The PDK used here is ASAP7 with modified .lib files: the timing, capacitance and power values were changed, while the .lef, .gds and wire RC files are unchanged. All results below are for the modified .lib, and differ from what the original PDK gives.

## src/rtl/vmul_job_sequencer_if.sv

```systemverilog
// Requester/datapath-control bundle for vmul_job_sequencer.
// master = requesting side, slave = sequencer.
interface vmul_job_sequencer_if #(
    parameter int NUM_REQ = 2,
    parameter int IDX_W   = 3
);
    localparam int OWN_W = (NUM_REQ > 1) ? $clog2(NUM_REQ) : 1;

    logic [NUM_REQ-1:0] req;
    logic               abort;
    logic [NUM_REQ-1:0] grant;
    logic [OWN_W-1:0]   owner;
    logic               busy;
    logic               acc_clr;
    logic               issue_valid;
    logic [IDX_W-1:0]   row_idx;
    logic [NUM_REQ-1:0] done;

    modport master (
        output req, abort,
        input  grant, owner, busy, acc_clr, issue_valid, row_idx, done
    );

    modport slave (
        input  req, abort,
        output grant, owner, busy, acc_clr, issue_valid, row_idx, done
    );
endinterface

```

## src/rtl/vmul_job_sequencer.sv

```systemverilog
// Round-robin job sequencer for the 8x8 pipelined vector multiplier: per job a grant/acc_clr
// pulse, ROWS issue strobes, PIPE_LAT drain cycles, then a done pulse to the owner.
module vmul_job_sequencer #(
    parameter int NUM_REQ  = 2,
    parameter int ROWS     = 8,
    parameter int PIPE_LAT = 3,
    parameter int IDX_W    = 3
) (
    input  logic                clk,
    input  logic                rstn,
    vmul_job_sequencer_if.slave bus
);
    localparam int OWN_W = (NUM_REQ > 1) ? $clog2(NUM_REQ) : 1;
    localparam int CNT_W = (PIPE_LAT > 1) ? $clog2(PIPE_LAT) : 1;
    localparam logic [IDX_W-1:0] LAST_ROW   = IDX_W'(ROWS - 1);
    localparam logic [CNT_W-1:0] LAST_DRAIN = CNT_W'((PIPE_LAT > 0) ? PIPE_LAT - 1 : 0);

    typedef enum logic [1:0] {StIdle, StIssue, StDrain, StDone} state_e;

    state_e             state_q;
    logic [NUM_REQ-1:0] grant_q;
    logic [NUM_REQ-1:0] done_q;
    logic [OWN_W-1:0]   owner_q;
    logic [OWN_W-1:0]   rr_q;
    logic               busy_q;
    logic               acc_clr_q;
    logic               issue_valid_q;
    logic [IDX_W-1:0]   row_q;
    logic [CNT_W-1:0]   drain_q;

    logic [OWN_W-1:0]   next_ptr;
    logic [OWN_W-1:0]   arb_base;
    logic [OWN_W-1:0]   arb_cand;
    logic [OWN_W-1:0]   arb_idx;
    logic               arb_hit;
    logic [NUM_REQ-1:0] arb_gnt;
    logic [NUM_REQ-1:0] owner_oh;

    always_comb begin
        next_ptr = OWN_W'((int'(owner_q) + 1) % NUM_REQ);
        owner_oh = '0;
        owner_oh[owner_q] = 1'b1;
    end

    // The done cycle doubles as an arbitration slot so held requests run back-to-back,
    // searching from the pointer the finishing job is about to install.
    always_comb begin
        arb_base = (state_q == StDone) ? next_ptr : rr_q;
        arb_hit  = 1'b0;
        arb_idx  = '0;
        arb_cand = '0;
        for (int i = 0; i < NUM_REQ; i++) begin
            arb_cand = OWN_W'((int'(arb_base) + i) % NUM_REQ);
            if (!arb_hit && bus.req[arb_cand]) begin
                arb_hit = 1'b1;
                arb_idx = arb_cand;
            end
        end
        arb_gnt = '0;
        arb_gnt[arb_idx] = arb_hit;
    end

    always_ff @(posedge clk or negedge rstn) begin
        if (!rstn) begin
            state_q       <= StIdle;
            grant_q       <= '0;
            done_q        <= '0;
            owner_q       <= '0;
            rr_q          <= '0;
            busy_q        <= 1'b0;
            acc_clr_q     <= 1'b0;
            issue_valid_q <= 1'b0;
            row_q         <= '0;
            drain_q       <= '0;
        end else begin
            grant_q   <= '0;
            acc_clr_q <= 1'b0;
            done_q    <= '0;
            unique case (state_q)
                StIdle: begin
                    if (arb_hit) begin
                        state_q   <= StIssue;
                        grant_q   <= arb_gnt;
                        acc_clr_q <= 1'b1;
                        busy_q    <= 1'b1;
                        owner_q   <= arb_idx;
                    end
                end
                StIssue: begin
                    if (bus.abort) begin
                        state_q       <= StIdle;
                        busy_q        <= 1'b0;
                        issue_valid_q <= 1'b0;
                        row_q         <= '0;
                        rr_q          <= next_ptr;
                    end else if (!issue_valid_q) begin
                        // Grant cycle: first row strobe follows on the next cycle.
                        issue_valid_q <= 1'b1;
                    end else if (row_q == LAST_ROW) begin
                        issue_valid_q <= 1'b0;
                        row_q         <= '0;
                        drain_q       <= '0;
                        if (PIPE_LAT == 0) begin
                            state_q <= StDone;
                            done_q  <= owner_oh;
                        end else begin
                            state_q <= StDrain;
                        end
                    end else begin
                        row_q <= row_q + IDX_W'(1);
                    end
                end
                StDrain: begin
                    if (bus.abort) begin
                        state_q <= StIdle;
                        busy_q  <= 1'b0;
                        rr_q    <= next_ptr;
                    end else if (drain_q == LAST_DRAIN) begin
                        state_q <= StDone;
                        done_q  <= owner_oh;
                    end else begin
                        drain_q <= drain_q + CNT_W'(1);
                    end
                end
                StDone: begin
                    rr_q <= next_ptr;
                    if (arb_hit) begin
                        state_q   <= StIssue;
                        grant_q   <= arb_gnt;
                        acc_clr_q <= 1'b1;
                        owner_q   <= arb_idx;
                    end else begin
                        state_q <= StIdle;
                        busy_q  <= 1'b0;
                    end
                end
            endcase
        end
    end

    assign bus.grant       = grant_q;
    assign bus.done        = done_q;
    assign bus.owner       = owner_q;
    assign bus.busy        = busy_q;
    assign bus.acc_clr     = acc_clr_q;
    assign bus.issue_valid = issue_valid_q;
    assign bus.row_idx     = row_q;
endmodule
```

## src/flat_wrapper.sv

```systemverilog
// flat-port wrapper written by rule: the top's interface ports become plain ports
module vmul_job_sequencer_flat 
#(
    parameter int NUM_REQ  = 2,
    parameter int ROWS     = 8,
    parameter int PIPE_LAT = 3,
    parameter int IDX_W    = 3
)
  (clk, rstn, bus_req, bus_abort, bus_grant, bus_owner, bus_busy, bus_acc_clr, bus_issue_valid, bus_row_idx, bus_done);
  vmul_job_sequencer_if #(.NUM_REQ(NUM_REQ), .IDX_W(IDX_W)) bus_i ();
  input  logic clk;
  input  logic rstn;
  input wire logic [$bits(bus_i.req)-1:0] bus_req;
  input wire logic [$bits(bus_i.abort)-1:0] bus_abort;
  output wire logic [$bits(bus_i.grant)-1:0] bus_grant;
  output wire logic [$bits(bus_i.owner)-1:0] bus_owner;
  output wire logic [$bits(bus_i.busy)-1:0] bus_busy;
  output wire logic [$bits(bus_i.acc_clr)-1:0] bus_acc_clr;
  output wire logic [$bits(bus_i.issue_valid)-1:0] bus_issue_valid;
  output wire logic [$bits(bus_i.row_idx)-1:0] bus_row_idx;
  output wire logic [$bits(bus_i.done)-1:0] bus_done;
  assign bus_i.req = bus_req;
  assign bus_i.abort = bus_abort;
  assign bus_grant = bus_i.grant;
  assign bus_owner = bus_i.owner;
  assign bus_busy = bus_i.busy;
  assign bus_acc_clr = bus_i.acc_clr;
  assign bus_issue_valid = bus_i.issue_valid;
  assign bus_row_idx = bus_i.row_idx;
  assign bus_done = bus_i.done;
  vmul_job_sequencer #(.NUM_REQ(NUM_REQ), .ROWS(ROWS), .PIPE_LAT(PIPE_LAT), .IDX_W(IDX_W)) u_core (.clk(clk), .rstn(rstn), .bus(bus_i));
endmodule
```

## config.mk

```make
export PLATFORM = asap7
export DESIGN_NAME = vmul_job_sequencer_flat
export DESIGN_NICKNAME = d
export VERILOG_FILES = /design/src/rtl/vmul_job_sequencer_if.sv /design/src/rtl/vmul_job_sequencer.sv /design/src/flat_wrapper.sv
export SDC_FILE = /design/constraint.sdc
export NUM_CORES = 1
export LEC_CHECK = 0
export ABC_AREA = 1
export ABC_CLOCK_PERIOD_IN_PS = 240
export BC_NLDM_LIB_FILES = /design/modified/asap7sc7p5t_AO_RVT_FF_nldm_211120.lib /design/modified/asap7sc7p5t_INVBUF_RVT_FF_nldm_220122.lib /design/modified/asap7sc7p5t_OA_RVT_FF_nldm_211120.lib /design/modified/asap7sc7p5t_SIMPLE_RVT_FF_nldm_211120.lib /design/modified/asap7sc7p5t_SEQ_RVT_FF_nldm_220123.lib
export BUFFER_PORTS_ARGS = -buffer_cell BUFx2_ASAP7_75t_R
export CAP_MARGIN = 10
export CORE_AREA = 1 1 6.3 6.5
export CORNER = BC
export CTS_CLUSTER_SIZE = 10
export DETAILED_ROUTE_END_ITERATION = 8
export DIE_AREA = 0 0 7.3 7.5
export PLACE_DENSITY = 0.76
export SYNTH_ARGS = -nofsm -noshare
export SYNTH_HDL_FRONTEND = slang
export SYNTH_SLANG_ARGS = --single-unit
```

## constraint.sdc

```tcl
# times in ps, capacitances in fF
create_clock -name clk -period 240 [get_ports clk]
set_input_delay 12 -clock clk [delete_from_list [all_inputs] [get_ports clk]]
set_output_delay 12 -clock clk [all_outputs]
set_load 1 [all_outputs]
```

## asap7_excerpts/config.mk

```make
# Excerpt of asap7/config.mk
# A value set with ?= is a default, which the design's own settings replace.
export DONT_USE_CELLS          = *x1p*_ASAP7* *xp*_ASAP7*
export DONT_USE_CELLS          += SDF* ICG*
export PLACE_DENSITY ?= 0.60
export MIN_ROUTING_LAYER       ?= M2
export MIN_CLK_ROUTING_LAYER   ?= M4
export MAX_ROUTING_LAYER       ?= M7
```

## asap7_excerpts/tech.lef

```lef
# Excerpt of asap7/lef/asap7_tech_1x_201209.lef
LAYER M2
  TYPE ROUTING ;
  DIRECTION HORIZONTAL ;
  WIDTH 0.018 ;
  PITCH 0.045 0.036 ;
END M2
LAYER M3
  TYPE ROUTING ;
  DIRECTION VERTICAL ;
  PITCH 0.036 ;
  WIDTH 0.018 ;
END M3
LAYER M4
  TYPE ROUTING ;
  DIRECTION HORIZONTAL ;
  PITCH 0.048 ;
  WIDTH 0.024 ;
END M4
LAYER M5
  TYPE ROUTING ;
  DIRECTION VERTICAL ;
  PITCH 0.048 ;
  WIDTH 0.024 ;
END M5
LAYER M6
  TYPE ROUTING ;
  DIRECTION HORIZONTAL ;
  PITCH 0.064 ;
  WIDTH 0.032 ;
END M6
LAYER M7
  TYPE ROUTING ;
  DIRECTION VERTICAL ;
  PITCH 0.064 ;
  WIDTH 0.032 ;
  TYPE ROUTING ;
  DIRECTION VERTICAL ;
END M7
# Excerpt of asap7/lef/asap7sc7p5t_28_R_1x_220121a.lef
SITE asap7sc7p5t
  CLASS CORE ;
  SIZE 0.054 BY 0.270 ;
END asap7sc7p5t
```

## asap7_excerpts/setRC.tcl

```tcl
# Excerpt of asap7/setRC.tcl
# kohm/um and fF/um, for estimates until the routed wires are extracted.
set_layer_rc -layer M2 -resistance 4.62311E-02 -capacitance 1.84542E-01
set_layer_rc -layer M3 -resistance 3.63251E-02 -capacitance 1.53955E-01
set_layer_rc -layer M4 -resistance 2.03083E-02 -capacitance 1.89434E-01
set_layer_rc -layer M5 -resistance 1.93005E-02 -capacitance 1.71593E-01
set_layer_rc -layer M6 -resistance 1.18619E-02 -capacitance 1.76146E-01
set_layer_rc -layer M7 -resistance 1.25311E-02 -capacitance 1.47030E-01
set_wire_rc -signal -resistance 3.23151E-02 -capacitance 1.73323E-01
set_wire_rc -clock -resistance 5.13971E-02 -capacitance 1.44549E-01
```

## asap7_excerpts/modified/cells.lib

```liberty
/* modified .lib: these are not the original PDK's values */
/* Excerpt of the modified library that the flow read. It holds, for a selection of cell families,
   the type with the most total area after synthesis of run 1. It also covers part of the worst
   setup path after synthesis of run 1. Delay tables are given for some arcs of that path, cut to
   the rows and columns near its slews and loads. The other tables are samples, cut to their first
   index points. All files have the units and conditions of the first. Everything else is left out.
   */
/* /design/modified/asap7sc7p5t_AO_RVT_FF_nldm_211120.lib (modified) */
library (asap7sc7p5t_AO_RVT_FF_nldm_211120) {
  delay_model : table_lookup;
  capacitive_load_unit (1,ff);
  leakage_power_unit : "1pW";
  time_unit : "1ps";
  voltage_unit : "1V";
  nom_voltage : 0.77;
  lu_table_template (delay_template_7x7_x1) {
    variable_1 : input_net_transition;
    variable_2 : total_output_net_capacitance;
  }
  cell (AO21x1_ASAP7_75t_R) {
    area : 0.08748;
    leakage_power () {
      value : 68.0725;
    }
    pin (Y) {
      direction : output;
      function : "(A1 * A2) + (B)";
      timing () {
        related_pin : "A1";
        timing_sense : positive_unate;
        timing_type : combinational;
        cell_rise (delay_template_7x7_x1) {
          index_1 ("5, 10");
          index_2 ("0.72, 1.44");
          values ( \
            "20.9194, 24.7785", \
            "22.4089, 26.2744" \
          );
        }
      }
    }
    pin (A1) {
      direction : input;
      capacitance : 0.76261;
    }
    pin (A2) {
      direction : input;
      capacitance : 0.780033;
    }
    pin (B) {
      direction : input;
      capacitance : 0.780389;
    }
  }
}
/* /design/modified/asap7sc7p5t_INVBUF_RVT_FF_nldm_220122.lib (modified) */
library (asap7sc7p5t_INVBUF_RVT_FF_nldm_211120) {
  lu_table_template (delay_template_7x7_x1) {
    variable_1 : input_net_transition;
    variable_2 : total_output_net_capacitance;
  }
  cell (BUFx12f_ASAP7_75t_R) {
    area : 0.26244;
    leakage_power () {
      value : 328.772;
    }
    pin (Y) {
      direction : output;
      function : "A";
      timing () {
        related_pin : "A";
        timing_sense : positive_unate;
        timing_type : combinational;
        cell_fall (delay_template_7x7_x1) {
          index_1 ("20, 40");
          index_2 ("5.76, 11.52, 23.04, 46.08");
          values ( \
            "24.4538, 27.0083, 31.2917, 38.8235", \
            "30.7752, 33.4606, 37.8859, 45.5489" \
          );
        }
      }
    }
    pin (A) {
      direction : input;
      capacitance : 2.44564;
    }
  }
  cell (INVx1_ASAP7_75t_R) {
    area : 0.04374;
    leakage_power () {
      value : 28.0499;
    }
    pin (Y) {
      direction : output;
      function : "!A";
      timing () {
        related_pin : "A";
        timing_sense : negative_unate;
        timing_type : combinational;
        cell_fall (delay_template_7x7_x1) {
          index_1 ("5, 10, 20");
          index_2 ("0.72, 1.44");
          values ( \
            "6.28937, 8.54758", \
            "7.91998, 10.6352", \
            "9.97148, 13.6147" \
          );
        }
      }
    }
    pin (A) {
      direction : input;
      capacitance : 0.813622;
    }
  }
}
/* /design/modified/asap7sc7p5t_OA_RVT_FF_nldm_211120.lib (modified) */
library (asap7sc7p5t_OA_RVT_FF_nldm_211120) {
  lu_table_template (delay_template_7x7_x1) {
    variable_1 : input_net_transition;
    variable_2 : total_output_net_capacitance;
  }
  power_lut_template (power_template_7x7_x1) {
    variable_1 : input_transition_time;
    variable_2 : total_output_net_capacitance;
  }
  cell (OAI21x1_ASAP7_75t_R) {
    area : 0.11664;
    leakage_power () {
      value : 44.8716;
    }
    pin (Y) {
      direction : output;
      function : "(!A1 * !A2) + (!B)";
      timing () {
        related_pin : "A1";
        timing_sense : negative_unate;
        timing_type : combinational;
        cell_rise (delay_template_7x7_x1) {
          index_1 ("5, 10, 20");
          index_2 ("0.72, 1.44");
          values ( \
            "10.6737, 13.3561", \
            "12.7813, 15.4216", \
            "16.2987, 19.5643" \
          );
        }
      }
      internal_power () {
        related_pin : "B";
        when : "(!A1 * A2)";
        rise_power (power_template_7x7_x1) {
          index_1 ("5, 10, 20");
          index_2 ("0.72, 1.44");
          values ( \
            "0.511097, 0.52098", \
            "0.499257, 0.505221", \
            "0.499399, 0.503924" \
          );
        }
      }
    }
    pin (A1) {
      direction : input;
      capacitance : 1.18964;
    }
    pin (A2) {
      direction : input;
      capacitance : 1.03576;
    }
    pin (B) {
      direction : input;
      capacitance : 1.32373;
    }
  }
}
/* /design/modified/asap7sc7p5t_SIMPLE_RVT_FF_nldm_211120.lib (modified) */
library (asap7sc7p5t_SIMPLE_RVT_FF_nldm_250407) {
  lu_table_template (delay_template_7x7) {
    variable_1 : input_net_transition;
    variable_2 : total_output_net_capacitance;
  }
  power_lut_template (power_template_7x7) {
    variable_1 : input_transition_time;
    variable_2 : total_output_net_capacitance;
  }
  cell (AND4x1_ASAP7_75t_R) {
    area : 0.10206;
    cell_leakage_power : 38.3349;
    leakage_power () {
      value : 38.3349;
    }
    pin (Y) {
      direction : output;
      function : "(A * B * C * D)";
      timing () {
        related_pin : "A";
        timing_sense : positive_unate;
        timing_type : combinational;
        cell_rise (delay_template_7x7) {
          index_1 ("5, 10, 20");
          index_2 ("0.72, 1.44, 2.88");
          values ( \
            "26.8384, 30.9066, 37.7358", \
            "28.4706, 32.537, 39.3492", \
            "32.1242, 36.1721, 42.9637" \
          );
        }
      }
    }
    pin (A) {
      direction : input;
      capacitance : 0.894322;
    }
    pin (B) {
      direction : input;
      capacitance : 0.834848;
    }
    pin (C) {
      direction : input;
      capacitance : 0.832471;
    }
    pin (D) {
      direction : input;
      capacitance : 0.856876;
    }
  }
  cell (MAJx2_ASAP7_75t_R) {
    area : 0.13122;
    cell_leakage_power : 108.554;
    leakage_power () {
      value : 108.554;
    }
    pin (Y) {
      direction : output;
      function : "(A * B) + (A * C) + (B * C)";
      timing () {
        related_pin : "A";
        timing_sense : positive_unate;
        timing_type : combinational;
        cell_rise (delay_template_7x7) {
          index_1 ("5, 10");
          index_2 ("1.44, 2.88");
          values ( \
            "19.4251, 22.4305", \
            "21.1134, 24.1141" \
          );
        }
      }
    }
    pin (A) {
      direction : input;
      capacitance : 0.765703;
    }
    pin (B) {
      direction : input;
      capacitance : 1.45081;
    }
    pin (C) {
      direction : input;
      capacitance : 1.24939;
    }
  }
  cell (NAND2x1_ASAP7_75t_R) {
    area : 0.08748;
    cell_leakage_power : 46.7346;
    leakage_power () {
      value : 46.7346;
    }
    pin (Y) {
      direction : output;
      function : "(!A) + (!B)";
      timing () {
        related_pin : "B";
        timing_sense : negative_unate;
        timing_type : combinational;
        cell_rise (delay_template_7x7) {
          index_1 ("5, 10, 20");
          index_2 ("0.72, 1.44, 2.88");
          values ( \
            "5.85583, 7.81336, 11.5406", \
            "7.33564, 9.32141, 13.0568", \
            "9.44343, 12.0696, 16.2289" \
          );
        }
      }
      internal_power () {
        related_pin : "B";
        rise_power (power_template_7x7) {
          index_1 ("5, 10, 20");
          index_2 ("0.72, 1.44");
          values ( \
            "0.352229, 0.3851", \
            "0.321254, 0.349773", \
            "0.310303, 0.327364" \
          );
        }
      }
    }
    pin (A) {
      direction : input;
      capacitance : 1.30557;
    }
    pin (B) {
      direction : input;
      capacitance : 1.30747;
    }
  }
  cell (NOR2x1_ASAP7_75t_R) {
    area : 0.08748;
    cell_leakage_power : 39.9094;
    leakage_power () {
      value : 39.9094;
    }
    pin (Y) {
      direction : output;
      function : "(!A * !B)";
      timing () {
        related_pin : "A";
        timing_sense : negative_unate;
        timing_type : combinational;
        cell_rise (delay_template_7x7) {
          index_1 ("5, 10");
          index_2 ("0.72, 1.44");
          values ( \
            "11.0517, 14.1287", \
            "13.0369, 16.2121" \
          );
        }
      }
    }
    pin (A) {
      direction : input;
      capacitance : 1.14391;
    }
    pin (B) {
      direction : input;
      capacitance : 1.1594;
    }
  }
  cell (OR4x1_ASAP7_75t_R) {
    area : 0.10206;
    cell_leakage_power : 36.8767;
    leakage_power () {
      value : 36.8767;
    }
    pin (Y) {
      direction : output;
      function : "(A) + (B) + (C) + (D)";
      timing () {
        related_pin : "A";
        timing_sense : positive_unate;
        timing_type : combinational;
        cell_rise (delay_template_7x7) {
          index_1 ("5, 10");
          index_2 ("0.72, 1.44, 2.88");
          values ( \
            "12.1836, 14.6992, 19.417", \
            "13.9244, 16.4431, 21.1746" \
          );
        }
      }
    }
    pin (A) {
      direction : input;
      capacitance : 0.834301;
    }
    pin (B) {
      direction : input;
      capacitance : 0.779329;
    }
    pin (C) {
      direction : input;
      capacitance : 0.777664;
    }
    pin (D) {
      direction : input;
      capacitance : 0.800663;
    }
  }
  cell (TIEHIx1_ASAP7_75t_R) {
    area : 0.04374;
    cell_leakage_power : 0.830252;
    leakage_power () {
      value : 0.830252;
    }
    pin (H) {
      direction : output;
      function : "1";
    }
  }
  cell (XOR2x2_ASAP7_75t_R) {
    area : 0.16038;
    cell_leakage_power : 146.68;
    leakage_power () {
      value : 146.68;
    }
    pin (Y) {
      direction : output;
      function : "(A * !B) + (!A * B)";
      timing () {
        related_pin : "A";
        timing_sense : non_unate;
        timing_type : combinational;
        cell_rise (delay_template_7x7) {
          index_1 ("5, 10");
          index_2 ("1.44, 2.88, 5.76");
          values ( \
            "41.7782, 46.4539, 54.4134", \
            "44.432, 49.1152, 57.073" \
          );
        }
      }
    }
    pin (A) {
      direction : input;
      capacitance : 1.12528;
    }
    pin (B) {
      direction : input;
      capacitance : 1.22237;
    }
  }
}
/* /design/modified/asap7sc7p5t_SEQ_RVT_FF_nldm_220123.lib (modified) */
library (asap7sc7p5t_SEQ_RVT_FF_nldm_220123) {
  lu_table_template (delay_template_7x7) {
    variable_1 : input_net_transition;
    variable_2 : total_output_net_capacitance;
  }
  power_lut_template (passive_power_template_7x1) {
    variable_1 : input_transition_time;
  }
  cell (DFFASRHQNx1_ASAP7_75t_R) {
    area : 0.37908;
    leakage_power () {
      value : 93.4288;
    }
    pin (QN) {
      direction : output;
      function : "IQN";
      timing () {
        related_pin : "CLK";
        timing_sense : non_unate;
        timing_type : rising_edge;
        cell_fall (delay_template_7x7) {
          index_1 ("5, 10");
          index_2 ("1.44, 2.88, 5.76");
          values ( \
            "50.5509, 58.4457, 70.4874", \
            "52.4724, 60.3681, 72.4061" \
          );
        }
      }
    }
    pin (CLK) {
      direction : input;
      capacitance : 0.472963;
      internal_power () {
        when : "(!D * !RESETN * !SETN * !QN)";
        rise_power (passive_power_template_7x1) {
          index_1 ("5, 10");
          values ( \
            "0.384675, 0.379109" \
          );
        }
      }
    }
    pin (D) {
      direction : input;
      capacitance : 0.586023;
    }
    pin (RESETN) {
      direction : input;
      capacitance : 0.754734;
    }
    pin (SETN) {
      direction : input;
      capacitance : 1.09459;
    }
    ff (IQN,IQNN) {
      clear : "!SETN";
      clocked_on : "CLK";
      next_state : "!D";
      preset : "!RESETN";
    }
  }
}
```

Results with the modified .lib:
; Use of the excerpt's cells after synthesis of run 1
[synth_cells_by_type]
columns = lib_cell, count, area_um2
row1 = DFFASRHQNx1, 16, 6.065
row2 = NAND2x1, 30, 2.624
row3 = OAI21x1, 12, 1.400
row4 = INVx1, 26, 1.137
row5 = BUFx12f, 1, 0.262
row6 = NOR2x1, 3, 0.262
row7 = OR4x1, 2, 0.204
row8 = AO21x1, 2, 0.175
row9 = XOR2x2, 1, 0.160
row10 = MAJx2, 1, 0.131
row11 = AND4x1, 1, 0.102
row12 = TIEHIx1, 1, 0.044
row13 = types not in the excerpt (11), 23, 2.537
row14 = all cells, 119, 15.105

; Cell delays on the worst setup path before layout of run 1
; Ideal clock, no wire load.
[synth_path_start]
path_kind = register to register
launch_clock_arrival_ps = 0.0
[synth_arcs]
columns = lib_cell, arc, edge_in_out, input_slew_ps, fanout, load_cap_fF, arc_delay_ps
row1 = DFFASRHQNx1, CLK -> QN, rise -> fall, 0.0, 1, 2.44, 54.1
row2 = BUFx12f, A -> Y, fall -> fall, 30.6, 7, 12.89, 30.9
row3 = INVx5, A -> Y, fall -> rise, 15.6, 2, 4.40, 11.0
row4 = NAND2x2, B -> Y, rise -> fall, 13.0, 4, 4.49, 10.0
row5 = NAND2x1, B -> Y, fall -> rise, 14.0, 1, 1.57, 10.8
row6 = INVx2, A -> Y, rise -> fall, 14.7, 2, 4.00, 13.7
row7 = NAND2x1, B -> Y, fall -> rise, 17.4, 1, 0.81, 9.2
row8 = INVx1, A -> Y, rise -> fall, 10.1, 1, 1.31, 10.2
row9 = NAND2x1, B -> Y, fall -> rise, 12.1, 2, 2.12, 11.7
row10 = NAND2x1, B -> Y, rise -> fall, 18.0, 1, 1.57, 9.3
row11 = INVx2, A -> Y, fall -> rise, 12.1, 1, 0.59, 7.1
[synth_capture]
arrival_time_ps = 177.9
required_ps = 221.6
path_slack_ps = 43.7

Results with the modified .lib:
==> results of run 1 <==
[worst max-delay path, delay by kind of cell, from the launching register on]
family	cells	cell delay, ps
buffers and inverters	3	56
DFF	1	95
and+or+nand+nor	5	60
[worst min-delay path by stage]
| stage | start | endpoint | slack [ps] | depth (start not counted) |
|---|---|---|---|---|
| after CTS | rstn | u_core.bus.busy | 2 | 3 |
| after global routing | rstn | u_core.drain_q[0] | 1 | 3 |
| after global placement | rstn | u_core.bus.busy | 23 | 1 |
| final | rstn | u_core.bus.busy | 0.4 | 3 |
| after floorplan | rstn | u_core.bus.acc_clr | -9 | 0 |
| after detailed placement | rstn | u_core.bus.busy | 23 | 1 |
[flip-flops by register name, summed over array words and instances (netlist names)]
signal                  flops
u_core.bus.owner            1
u_core.rr_q                 1
u_core.state_q              2
u_core.bus.acc_clr          1
u_core.bus.row_idx          3
u_core.bus.busy             1
u_core.bus.issue_valid      1
u_core.drain_q              2
u_core.bus.grant            2
u_core.bus.done             2
[area by class of cell]
class | count | area (µm²)
tie | 16 | 0.700
timing repair buffer | 24 | 1.81
multi-input combinational | 64 | 6.75
clock buffer | 4 | 0.394
tap | 40 | 1.17
sequential | 16 | 6.07
inverter | 35 | 1.75
fill | 157 | 9.65
[cells by family (layout without fill, tap and decap cells)]
logic type / count (synthesis) / after routing / synth area share
flops: 16 / 16 / 0.402
fa+ha+maj: 1 / 1 / 0.00869
other cells: 1 / 16 / 0.00290
compound gates: 16 / 16 / 0.118
xor+xnor: 1 / 1 / 0.0106
buf+inv: 38 / 63 / 0.149
simple gates: 46 / 46 / 0.310
[power breakdown]
part | total, µW | switching, µW | leakage (µW) | internal [µW]
logic | 367 | 209 | 0.00466 | 158
clock network | 81.1 | 31.0 | 0.000178 | 50.1
registers | 200 | 41.5 | 0.000856 | 159
total | 648 | 282 | 0.00569 | 367
[cell usage in the layout, fill, tap and decap left out]
cell type	Yosys	final
OR2x2	1	1
MAJx2	1	1
TIEHIx1	1	16
BUFx8	0	1
BUFx3	1	4
NAND2x2	3	3
NAND2x1	30	30
XOR2x2	1	1
INVx1	26	26
BUFx2	0	23
AND4x1	1	1
OA21x2	1	1
OR4x1	2	2
NOR2x1	3	3
AO21x2	1	1
INVx5	1	1
INVx3	1	1
DFFASRHQNx1	16	16
INVx4	1	1
OAI21x1	12	12
AO21x1	2	2
NAND3x1	6	6
INVx2	6	6
[timing repair]
| item | CTS | global route |
|---|---|---|
| setup buffers | 0 | 2 |
| hold buffers | 5 | 0 |
| hold endpoints to repair | 20 | 0 |
| setup endpoints to repair | 0 | 1 |
[synthesized netlist by cell type]
cell type | n | area (µm²)
NAND2x1 | 30 | 2.62
INVx1 | 26 | 1.14
DFFASRHQNx1 | 16 | 6.07
OAI21x1 | 12 | 1.40
INVx2 | 6 | 0.350
NAND3x1 | 6 | 0.962
NAND2x2 | 3 | 0.437
NOR2x1 | 3 | 0.262
AO21x1 | 2 | 0.175
OR4x1 | 2 | 0.204
AND4x1 | 1 | 0.102
AO21x2 | 1 | 0.102
BUFx12f | 1 | 0.262
BUFx3 | 1 | 0.0875
BUFx6f | 1 | 0.146
INVx3 | 1 | 0.0729
INVx4 | 1 | 0.0875
INVx5 | 1 | 0.102
MAJx2 | 1 | 0.131
OA21x2 | 1 | 0.102
OR2x2 | 1 | 0.0875
TIEHIx1 | 1 | 0.0437
XOR2x2 | 1 | 0.160
[per-stage QoR]
stage | util | hold WS [ps] | cells | power, µW
floorplan | - | -9.13 | 134 | 526
global placement | 0.626 | 22.7 | 188 | 554
detailed placement | 0.626 | 22.6 | 188 | 559
CTS | 0.653 | 2.26 | 197 | 640
global route | 0.659 | 1.16 | 199 | 673
finish | 0.659 | 0.359 | 199 | 648
[metal layers]
metal | wire, µm | part of all wire
M2 | 79 | 0.37
M3 | 115 | 0.53
M4 | 11 | 0.051
M5 | 10 | 0.046
M6 | 0 | 0
M7 | 0 | 0
==> results.txt, run 1 <==
clock latency on the worst-skew pair -> 47 ps
Initial Util -> 0.534
status -> complete, no violations
layout cell share with drive strength beyond 1 -> 0.283
Worst EP arrival -> 261 ps
vias per cell -> 4.92
worst vdd ir -> 13,400 µV
DR iter-0 viols -> 34
Chip Height -> 7.50 µm
number of synthesized register bits -> 16
Syn. warnings -> 1
CTS Sinks -> 16
DR WL/cell -> 1.09 µm
Die Area -> 54.8 µm²
worst-margin pin slew -> 93.6 ps
final period utilization -> 0.954
CP Launch Type -> flop
Pleak -> 0.00569 µW
first-pass GRT wire length -> 410 µm
Crit Path Max Fanout -> 7
R2R depth -> 8
Period minus WS final -> 229 ps
IO Port Bufs -> 15
pre-CTS setup slack -> 13.3 ps
TritonCTS clock tree -> built
Max-slew headroom -> 0.708
number of placement rows -> 20
Synth Cell Area -> 15.1 µm²
final hold vios -> 0
Syn Area/Cell -> 0.127 µm²
unique cell type count in the Yosys netlist -> 23
Most Used Layer, Global Route -> M2
Final Instance Area -> 18.6 µm²
GPL Wtd Cong -> 0.458
CP most frequent cell -> NAND2x1
worst path cell trace -> INVx3, NAND2x2, INVx2, NAND2x1, NAND2x1, INVx1, NAND3x1, NAND2x1
clock root buffer -> BUFx2
clock skew -> 3.79 ps
# DRC -> 0
Seq/Total Area, Yosys -> 0.402
largest net degree at the start of global routing -> 17
critical path class -> reg2reg
GRT M4 Usage -> 0.0190
cts bufs inserted -> 3
Max H-tree Level -> 1
placed cell area -> 17.7 µm²
worst r2r dst -> u_core.drain_q[1]
number of global-route vias before repair -> 995
core area -> 28.3 µm²
Setup crit end -> u_core.drain_q[1]
WL final -> 216 µm
die span in x -> 7.30 µm
flop2flop setup slack -> 11 ps
Setup Viol. Count Final -> 0
deepest clock path buffer count -> 2
P&R area growth vs syn -> 23.4%
maximum capacitance violations -> 0
Slew Viols, Final -> 0
power per cell area -> 34,800 nW/µm²
RSZ-0062 raised after global routing -> no
via count -> 979
crit end category -> flop
final setup margin -> 10.9 ps
Layout Nets -> 165
DP HPWL -> 178 µm
Fin Setup TNS -> 0 ps
Slowest cell on crit path -> DFFASRHQNx1
Tot GR Track Use -> 0.0578
worst endpoint required time -> 272 ps
clk slew on worst S/H paths -> 30 ps
crit path from -> u_core.state_q[1]
Detail Route Antenna Nets -> 0
GRT M2 Usage -> 0.123
Crit Reg-Reg Startpoint -> u_core.state_q[1]
Hold Path Class -> in2async
drt first pass iters -> 3
crit-path max cell delay -> 95 ps
antenna cell count -> 0
I/O pin cnt -> 16
M3 Use GR -> 0.116
Post-Synthesis Cells -> 119
GRT overflow -> 0
Fmax -> 4370 MHz
cts repair resizes -> 0
Power figures use the tool's default switching activity.
==> run 2: changes to the inputs <==
- BUFFER_PORTS_ARGS: -buffer_cell BUFx2_ASAP7_75t_R -> -buffer_cell BUFx4_ASAP7_75t_R
Results with the modified .lib:
==> run 2 against run 1 <==
Critical endpoint unchanged. First-iteration DRC count decreased by 50%. Cell count down 1.0%. Largest cell class unchanged. Sequential power is essentially flat. Global-route usage is 0.083 points lower. Flip-flop and latch count is the same. Critical path type unchanged. Cell area increased by 1.5%.
==> results.txt, run 2 (same netlist as run 1, synthesis figures left out) <==
status -> complete, no violations
antenna cell count -> 0 (unchanged)
Tot GR Track Use -> 0.0569 (-0.000825)
DR iter-0 viols -> 17 (-50%)
Worst EP arrival -> 262 ps (+2 ps)
number of flip-flops in the largest register -> 3 (unchanged)
CTS Sinks -> 16 (unchanged)
RSZ-0062 raised after global routing -> no
Die Area -> 54.8 µm² (unchanged)
critical path class -> reg2reg
clock skew -> 3.12 ps (-0.671 ps)
TritonCTS clock tree -> built
Slowest cell on crit path -> DFFASRHQNx1
via count -> 988 (+0.92%)
layout cell share with drive strength beyond 1 -> 0.274 (-0.00913)
final setup margin -> 9.37 ps (-1.57 ps)
first-pass GRT wire length -> 406 µm (-0.98%)
Chip Height -> 7.50 µm (unchanged)
worst path cell trace -> INVx3, NAND2x2, INVx2, NAND2x1, NAND2x1, INVx1, NAND3x1, NAND2x1
post-CTS setup buffers -> 0 (unchanged)
CP most frequent cell -> NAND2x1
clock root buffer -> BUFx2
clk slew on worst S/H paths -> 29 ps (about the same)
power per cell area -> 35,200 nW/µm² (+1.2%)
cts bufs inserted -> 3 (unchanged)
worst-margin pin slew -> 96.5 ps (+2.93 ps)
crit end category -> flop
area occupied by multi-input gates -> 6.75 µm² (unchanged)
Setup Viol. Count Final -> 0 (unchanged)
final period utilization -> 0.961 (+0.00653)
worst endpoint required time -> 272 ps (about the same)
Max-slew headroom -> 0.698 (-0.00916)
core area -> 28.3 µm² (unchanged)
crit-path leading delay family -> flip-flops
# DRC -> 0 (unchanged)
I/O pin cnt -> 16 (unchanged)
WL final -> 229 µm (+6.0%)
DP HPWL -> 189 µm (+6.5%)
Hold Path Class -> in2reg
Pleak -> 0.00589 µW (+3.6%)
Max H-tree Level -> 1 (unchanged)
DR WL/cell -> 1.16 µm (+7.1%)
Initial Util -> 0.534 (unchanged)
vias per cell -> 5.02 (+1.9%)
Detail Route Antenna Nets -> 0 (unchanged)
Slew Viols, Final -> 0 (unchanged)
placed cell area -> 18.2 µm² (+3.0%)
GRT overflow -> 0 (unchanged)
Crit Path Max Fanout -> 7 (unchanged)
commonest non-fill, non-tap cells in the layout -> 30 x NAND2x1, 26 x INVx1, 16 x DFFASRHQNx1, 16 x TIEHIx1, 15 x BUFx4
drt first pass iters -> 3 (unchanged)
maximum capacitance violations -> 0 (unchanged)
deepest clock path buffer count -> 2 (unchanged)
Period minus WS final -> 231 ps (+1.57 ps)
crit-path max cell delay -> 97 ps (+2 ps)
worst vdd ir -> 13,500 µV (+0.53%)
number of placement rows -> 20 (unchanged)
largest net degree at the start of global routing -> 17 (unchanged)
P&R area growth vs syn -> 25.2%
Fmax -> 4340 MHz (-0.68%)
die span in x -> 7.30 µm (unchanged)
sequential cell area -> 6.07 µm² (unchanged)
commonest non-fill, non-tap cell in the layout -> NAND2x1
GPL Wtd Cong -> 0.466 (+1.5%)
pre-CTS setup slack -> 15.9 ps (+2.58 ps)
Final Instance Area -> 18.9 µm² (+1.5%)
number of global-route vias before repair -> 978 (-1.7%)
clock latency on the worst-skew pair -> 47 ps (about the same)
Fin Setup TNS -> 0 ps (unchanged)
IO Port Bufs -> 15 (unchanged)
fill count -> 169 (+7.6%)
CP Launch Type -> flop
flop2flop setup slack -> 9 ps (-2 ps)
WP buf/inv -> 3 (unchanged)
final hold vios -> 0 (unchanged)
Layout Nets -> 163 (-1.2%)
run 2: final cells by class:
cell class / instances / share of cell area
Timing Repair Buffer: 22 / 0.110
Clock buffer: 4 / 0.0208
Tap cell: 40 / 0.0617
Tie cell: 16 / 0.0370
Sequential cell: 16 / 0.321
Inverter: 35 / 0.0925
Multi-Input combinational cell: 64 / 0.357
run 2: final timing paths:
check	from	end	cells past startpoint
max	u_core.state_q[1]	u_core.drain_q[1]	8
min	bus_req[0]	u_core.bus.grant[0]	5
max reg2reg	u_core.state_q[1]	u_core.drain_q[1]	8
min reg2reg	u_core.bus.busy	u_core.bus.busy	3
max in group asynchronous	rstn	u_core.bus.row_idx[0]	3
min in group asynchronous	rstn	u_core.bus.busy	3
run 2: repair_timing:
item,CTS,global route
endpoints found under the hold margin,19,0
gates resized for setup,0,0
hold buffers,4,0
run 2: metrics by stage:
step | total power, µW | std cells | hold slack [ps] | util
final | 666 | 197 | 2.92 | 0.669
after floorplan | 526 | 134 | -9.13 | -
after detailed placement | 588 | 189 | 22.1 | 0.644
after global routing | 688 | 197 | 3.74 | 0.669
after CTS | 669 | 197 | 2.80 | 0.669
after global placement | 583 | 189 | 22.1 | 0.644
run 2: layer usage:
metal / GRT usage / share of wire / routed length [µm] / vias up
M5: 0.0205 / 0.039 / 9 / 0
M2: 0.121 / 0.36 / 83 / 530
M7: 0 / 0 / 0 / -
M4: 0.0150 / 0.061 / 14 / 15
M1: - / - / - / 406
M3: 0.120 / 0.53 / 122 / 37
M6: 0 / 0 / 0 / 0
run 2: worst register-to-register path, delay by kind of cell, from the launching register on:
kind	cells	stage delay, ps
flops	1	97
simple gates	5	62
buf+inv	3	57
run 2: power breakdown:
| part | switching [µW] | leakage (µW) | total (µW) | internal, µW |
|---|---|---|---|---|
| sequential | 41.8 | 0.000856 | 200 | 159 |
| combinational | 208 | 0.00486 | 385 | 176 |
| clock | 30.6 | 0.000178 | 80.8 | 50.2 |
==> run 3: changes to the inputs <==
- CELL_PAD_IN_SITES_DETAIL_PLACEMENT: unset -> 0
- CELL_PAD_IN_SITES_GLOBAL_PLACEMENT: unset -> 1
- CORE_AREA: 1 1 6.3 6.5 -> 1 1 6.9 7.1
- DIE_AREA: 0 0 7.3 7.5 -> 0 0 7.9 8.1
- PLACE_DENSITY: 0.76 -> 0.77
- REMOVE_ABC_BUFFERS: unset -> 1
Results with the modified .lib:
==> run 3 against run 2 <==
Via count fell by 1.2%. Worst setup slack improved by 7.1 ps. Sequential power barely moved. Critical endpoint unchanged. Largest cell class unchanged. Largest power group unchanged. Highest routed layer unchanged.
==> results.txt, run 3 (same netlist as run 1, synthesis figures left out) <==
cts repair resizes -> 0 (unchanged)
worst vdd ir -> 12,400 µV (-8.2%)
antenna cell count -> 0 (unchanged)
Worst EP arrival -> 255 ps (-7 ps)
Crit Path Max Fanout -> 6 (-1)
clk slew on worst S/H paths -> 27 ps (-2 ps)
DP Cell Count -> 193 (+2.1%)
power per cell area -> 33,700 nW/µm² (-4.2%)
Fmax -> 4470 MHz (+3.2%)
largest net degree at the start of global routing -> 17 (unchanged)
Hold Path Sink -> u_core.bus.grant[0]
crit end category -> flop
final setup margin -> 16.5 ps (+7.09 ps)
Tot GR Track Use -> 0.0484 (-0.00857)
critical path class -> reg2reg
fill count -> 222 (+31%)
drt first pass iters -> 2 (-1)
IO Port Bufs -> 15 (unchanged)
deepest clock path buffer count -> 2 (unchanged)
Sequential Power Share -> 0.314 (+0.013)
maximum capacitance violations -> 0 (unchanged)
pre-CTS setup slack -> 20.9 ps (+4.94 ps)
core area -> 34.6 µm² (+22%)
total power -> 636 µW (-4.5%)
Hold Path Class -> in2reg
cts bufs inserted -> 3 (unchanged)
vias per cell -> 4.88 (-2.7%)
Fin Setup TNS -> 0 ps (unchanged)
worst endpoint required time -> 272 ps (about the same)
sw power -> 278 µW (-1.1%)
# DRC -> 0 (unchanged)
GRT overflow -> 0 (unchanged)
Slew Viols, Final -> 0 (unchanged)
GPL Wtd Cong -> 0.469 (+0.82%)
commonest non-fill, non-tap cell in the layout -> NAND2x1
R2R depth -> 8 (unchanged)
Max H-tree Level -> 1 (unchanged)
I/O pin cnt -> 16 (unchanged)
clock latency on the worst-skew pair -> 46 ps (about the same)
DR iter-0 viols -> 23 (+6)
commonest non-fill, non-tap cells in the layout -> 30 x NAND2x1, 26 x INVx1, 16 x DFFASRHQNx1, 16 x TIEHIx1, 15 x BUFx4
post-CTS setup buffers -> 0 (unchanged)
DR WL/cell -> 1.13 µm (-2.8%)
via count -> 976 (-1.2%)
clock root buffer -> BUFx2
DP HPWL -> 189 µm (+0.11%)
Chip Height -> 8.10 µm (+8.0%)
Hold Crit Depth -> 5 (unchanged)
Layout Nets -> 163 (unchanged)
internal power -> 358 µW (-6.9%)
final period utilization -> 0.931 (-0.0295)
TritonCTS clock tree -> built
hold path startpoint -> bus_req[0]
number of placement rows -> 22 (+10%)
Crit Reg-Reg Startpoint -> u_core.state_q[1]
Non-Filler Instances -> 200 (+1.5%)
RSZ-0062 raised after global routing -> no
worst r2r dst -> u_core.drain_q[1]
Setup Viol. Count Final -> 0 (unchanged)
Pleak -> 0.00580 µW (-1.6%)
Period minus WS final -> 224 ps (-7.09 ps)
Die Area -> 64.0 µm² (+17%)
number of flip-flops in the largest register -> 3 (unchanged)
first-pass GRT wire length -> 394 µm (-3.0%)
worst-margin pin slew -> 88.9 ps (-7.57 ps)
Max-slew headroom -> 0.722 (+0.0236)
hold_buf cts -> 4 (unchanged)
Gate power share -> 0.603 (+0.025)
final hold vios -> 0 (unchanged)
P&R area growth vs syn -> 24.8%
status -> complete, no violations
die span in x -> 7.90 µm (+8.2%)
clock skew -> 2.64 ps (-0.486 ps)
switching share of power -> 0.437 (+0.0149)
number of global-route vias before repair -> 1,001 (+2.4%)
Initial Util -> 0.436 (-0.0980)
WL final -> 226 µm (-1.3%)
flop2flop setup slack -> 16 ps (+7 ps)
CTS Sinks -> 16 (unchanged)
Detail Route Antenna Nets -> 0 (unchanged)
layout cell share with drive strength beyond 1 -> 0.269 (-0.00465)
CP Launch Type -> flop
Clock Power Share -> 0.083 (-0.038)
==> run 3: cell count changes in the layout (fill, tap and decap cells not counted), sizes merged <==
cell,delta
BUF,-1
==> run 3: layer usage <==
| layer | vias up | track usage | part of all wire | routed length (µm) |
|---|---|---|---|---|
| M4 | 14 | 0.0155 | 0.058 | 13 |
| M1 | 405 | - | - | - |
| M6 | 0 | 0 | 0 | 0 |
| M2 | 525 | 0.101 | 0.37 | 84 |
| M3 | 32 | 0.100 | 0.53 | 119 |
| M7 | - | 0 | 0 | 0 |
| M5 | 0 | 0.0198 | 0.040 | 9 |
==> run 3: stage by stage <==
stage                      util  hold WS (ps)  instance area [µm²]
final                     0.544          3.96                 18.9
after global routing      0.544          3.80                 18.9
after CTS                 0.544          3.11                 18.9
after detailed placement  0.529          21.9                 18.3
after global placement    0.529          21.9                 18.3
after floorplan               -         -9.13                 15.3
==> run 3: worst max path at each step <==
| stage | start | to | slack, ps | cells past startpoint |
|---|---|---|---|---|
| after floorplan | u_core.state_q[0] | u_core.bus.grant[1] | 13 | 6 |
| after global placement | u_core.state_q[1] | u_core.drain_q[1] | 24 | 8 |
| after detailed placement | u_core.state_q[1] | u_core.bus.owner | 21 | 9 |
| after CTS | u_core.state_q[1] | u_core.drain_q[1] | 16 | 8 |
| after global routing | u_core.state_q[1] | u_core.bus.owner | 9 | 9 |
| final | u_core.state_q[1] | u_core.drain_q[1] | 16 | 8 |
==> run 3: power by group through the flow <==
stage	Clock [µW]	Combinational [µW]	Sequential, µW
after global placement	0	382	203
after detailed placement	0	384	204
final	52.7	384	200
after CTS	54.4	387	200
after global routing	56.3	400	203
after floorplan	0	272	219
==> run 3: final cells by class <==
| cell class | instances | area [µm²] | area share |
|---|---|---|---|
| Timing Repair Buffer | 22 | 2.08 | 0.111 |
| Sequential cell | 16 | 6.07 | 0.322 |
| Clock buffer | 3 | 0.219 | 0.0116 |
| Inverter | 35 | 1.75 | 0.0928 |
| Tie cell | 16 | 0.700 | 0.0371 |
| Tap cell | 44 | 1.28 | 0.0681 |
| Multi-Input combinational cell | 64 | 6.75 | 0.358 |
==> run 3: worst max-delay path: stages (launching register included) <==
cell	delay (ps)
DFFASRHQNx1	92
INVx3	22
NAND2x2	16
INVx2	19
NAND2x1	18
NAND2x1	8
INVx1	14
NAND3x1	9
NAND2x1	8
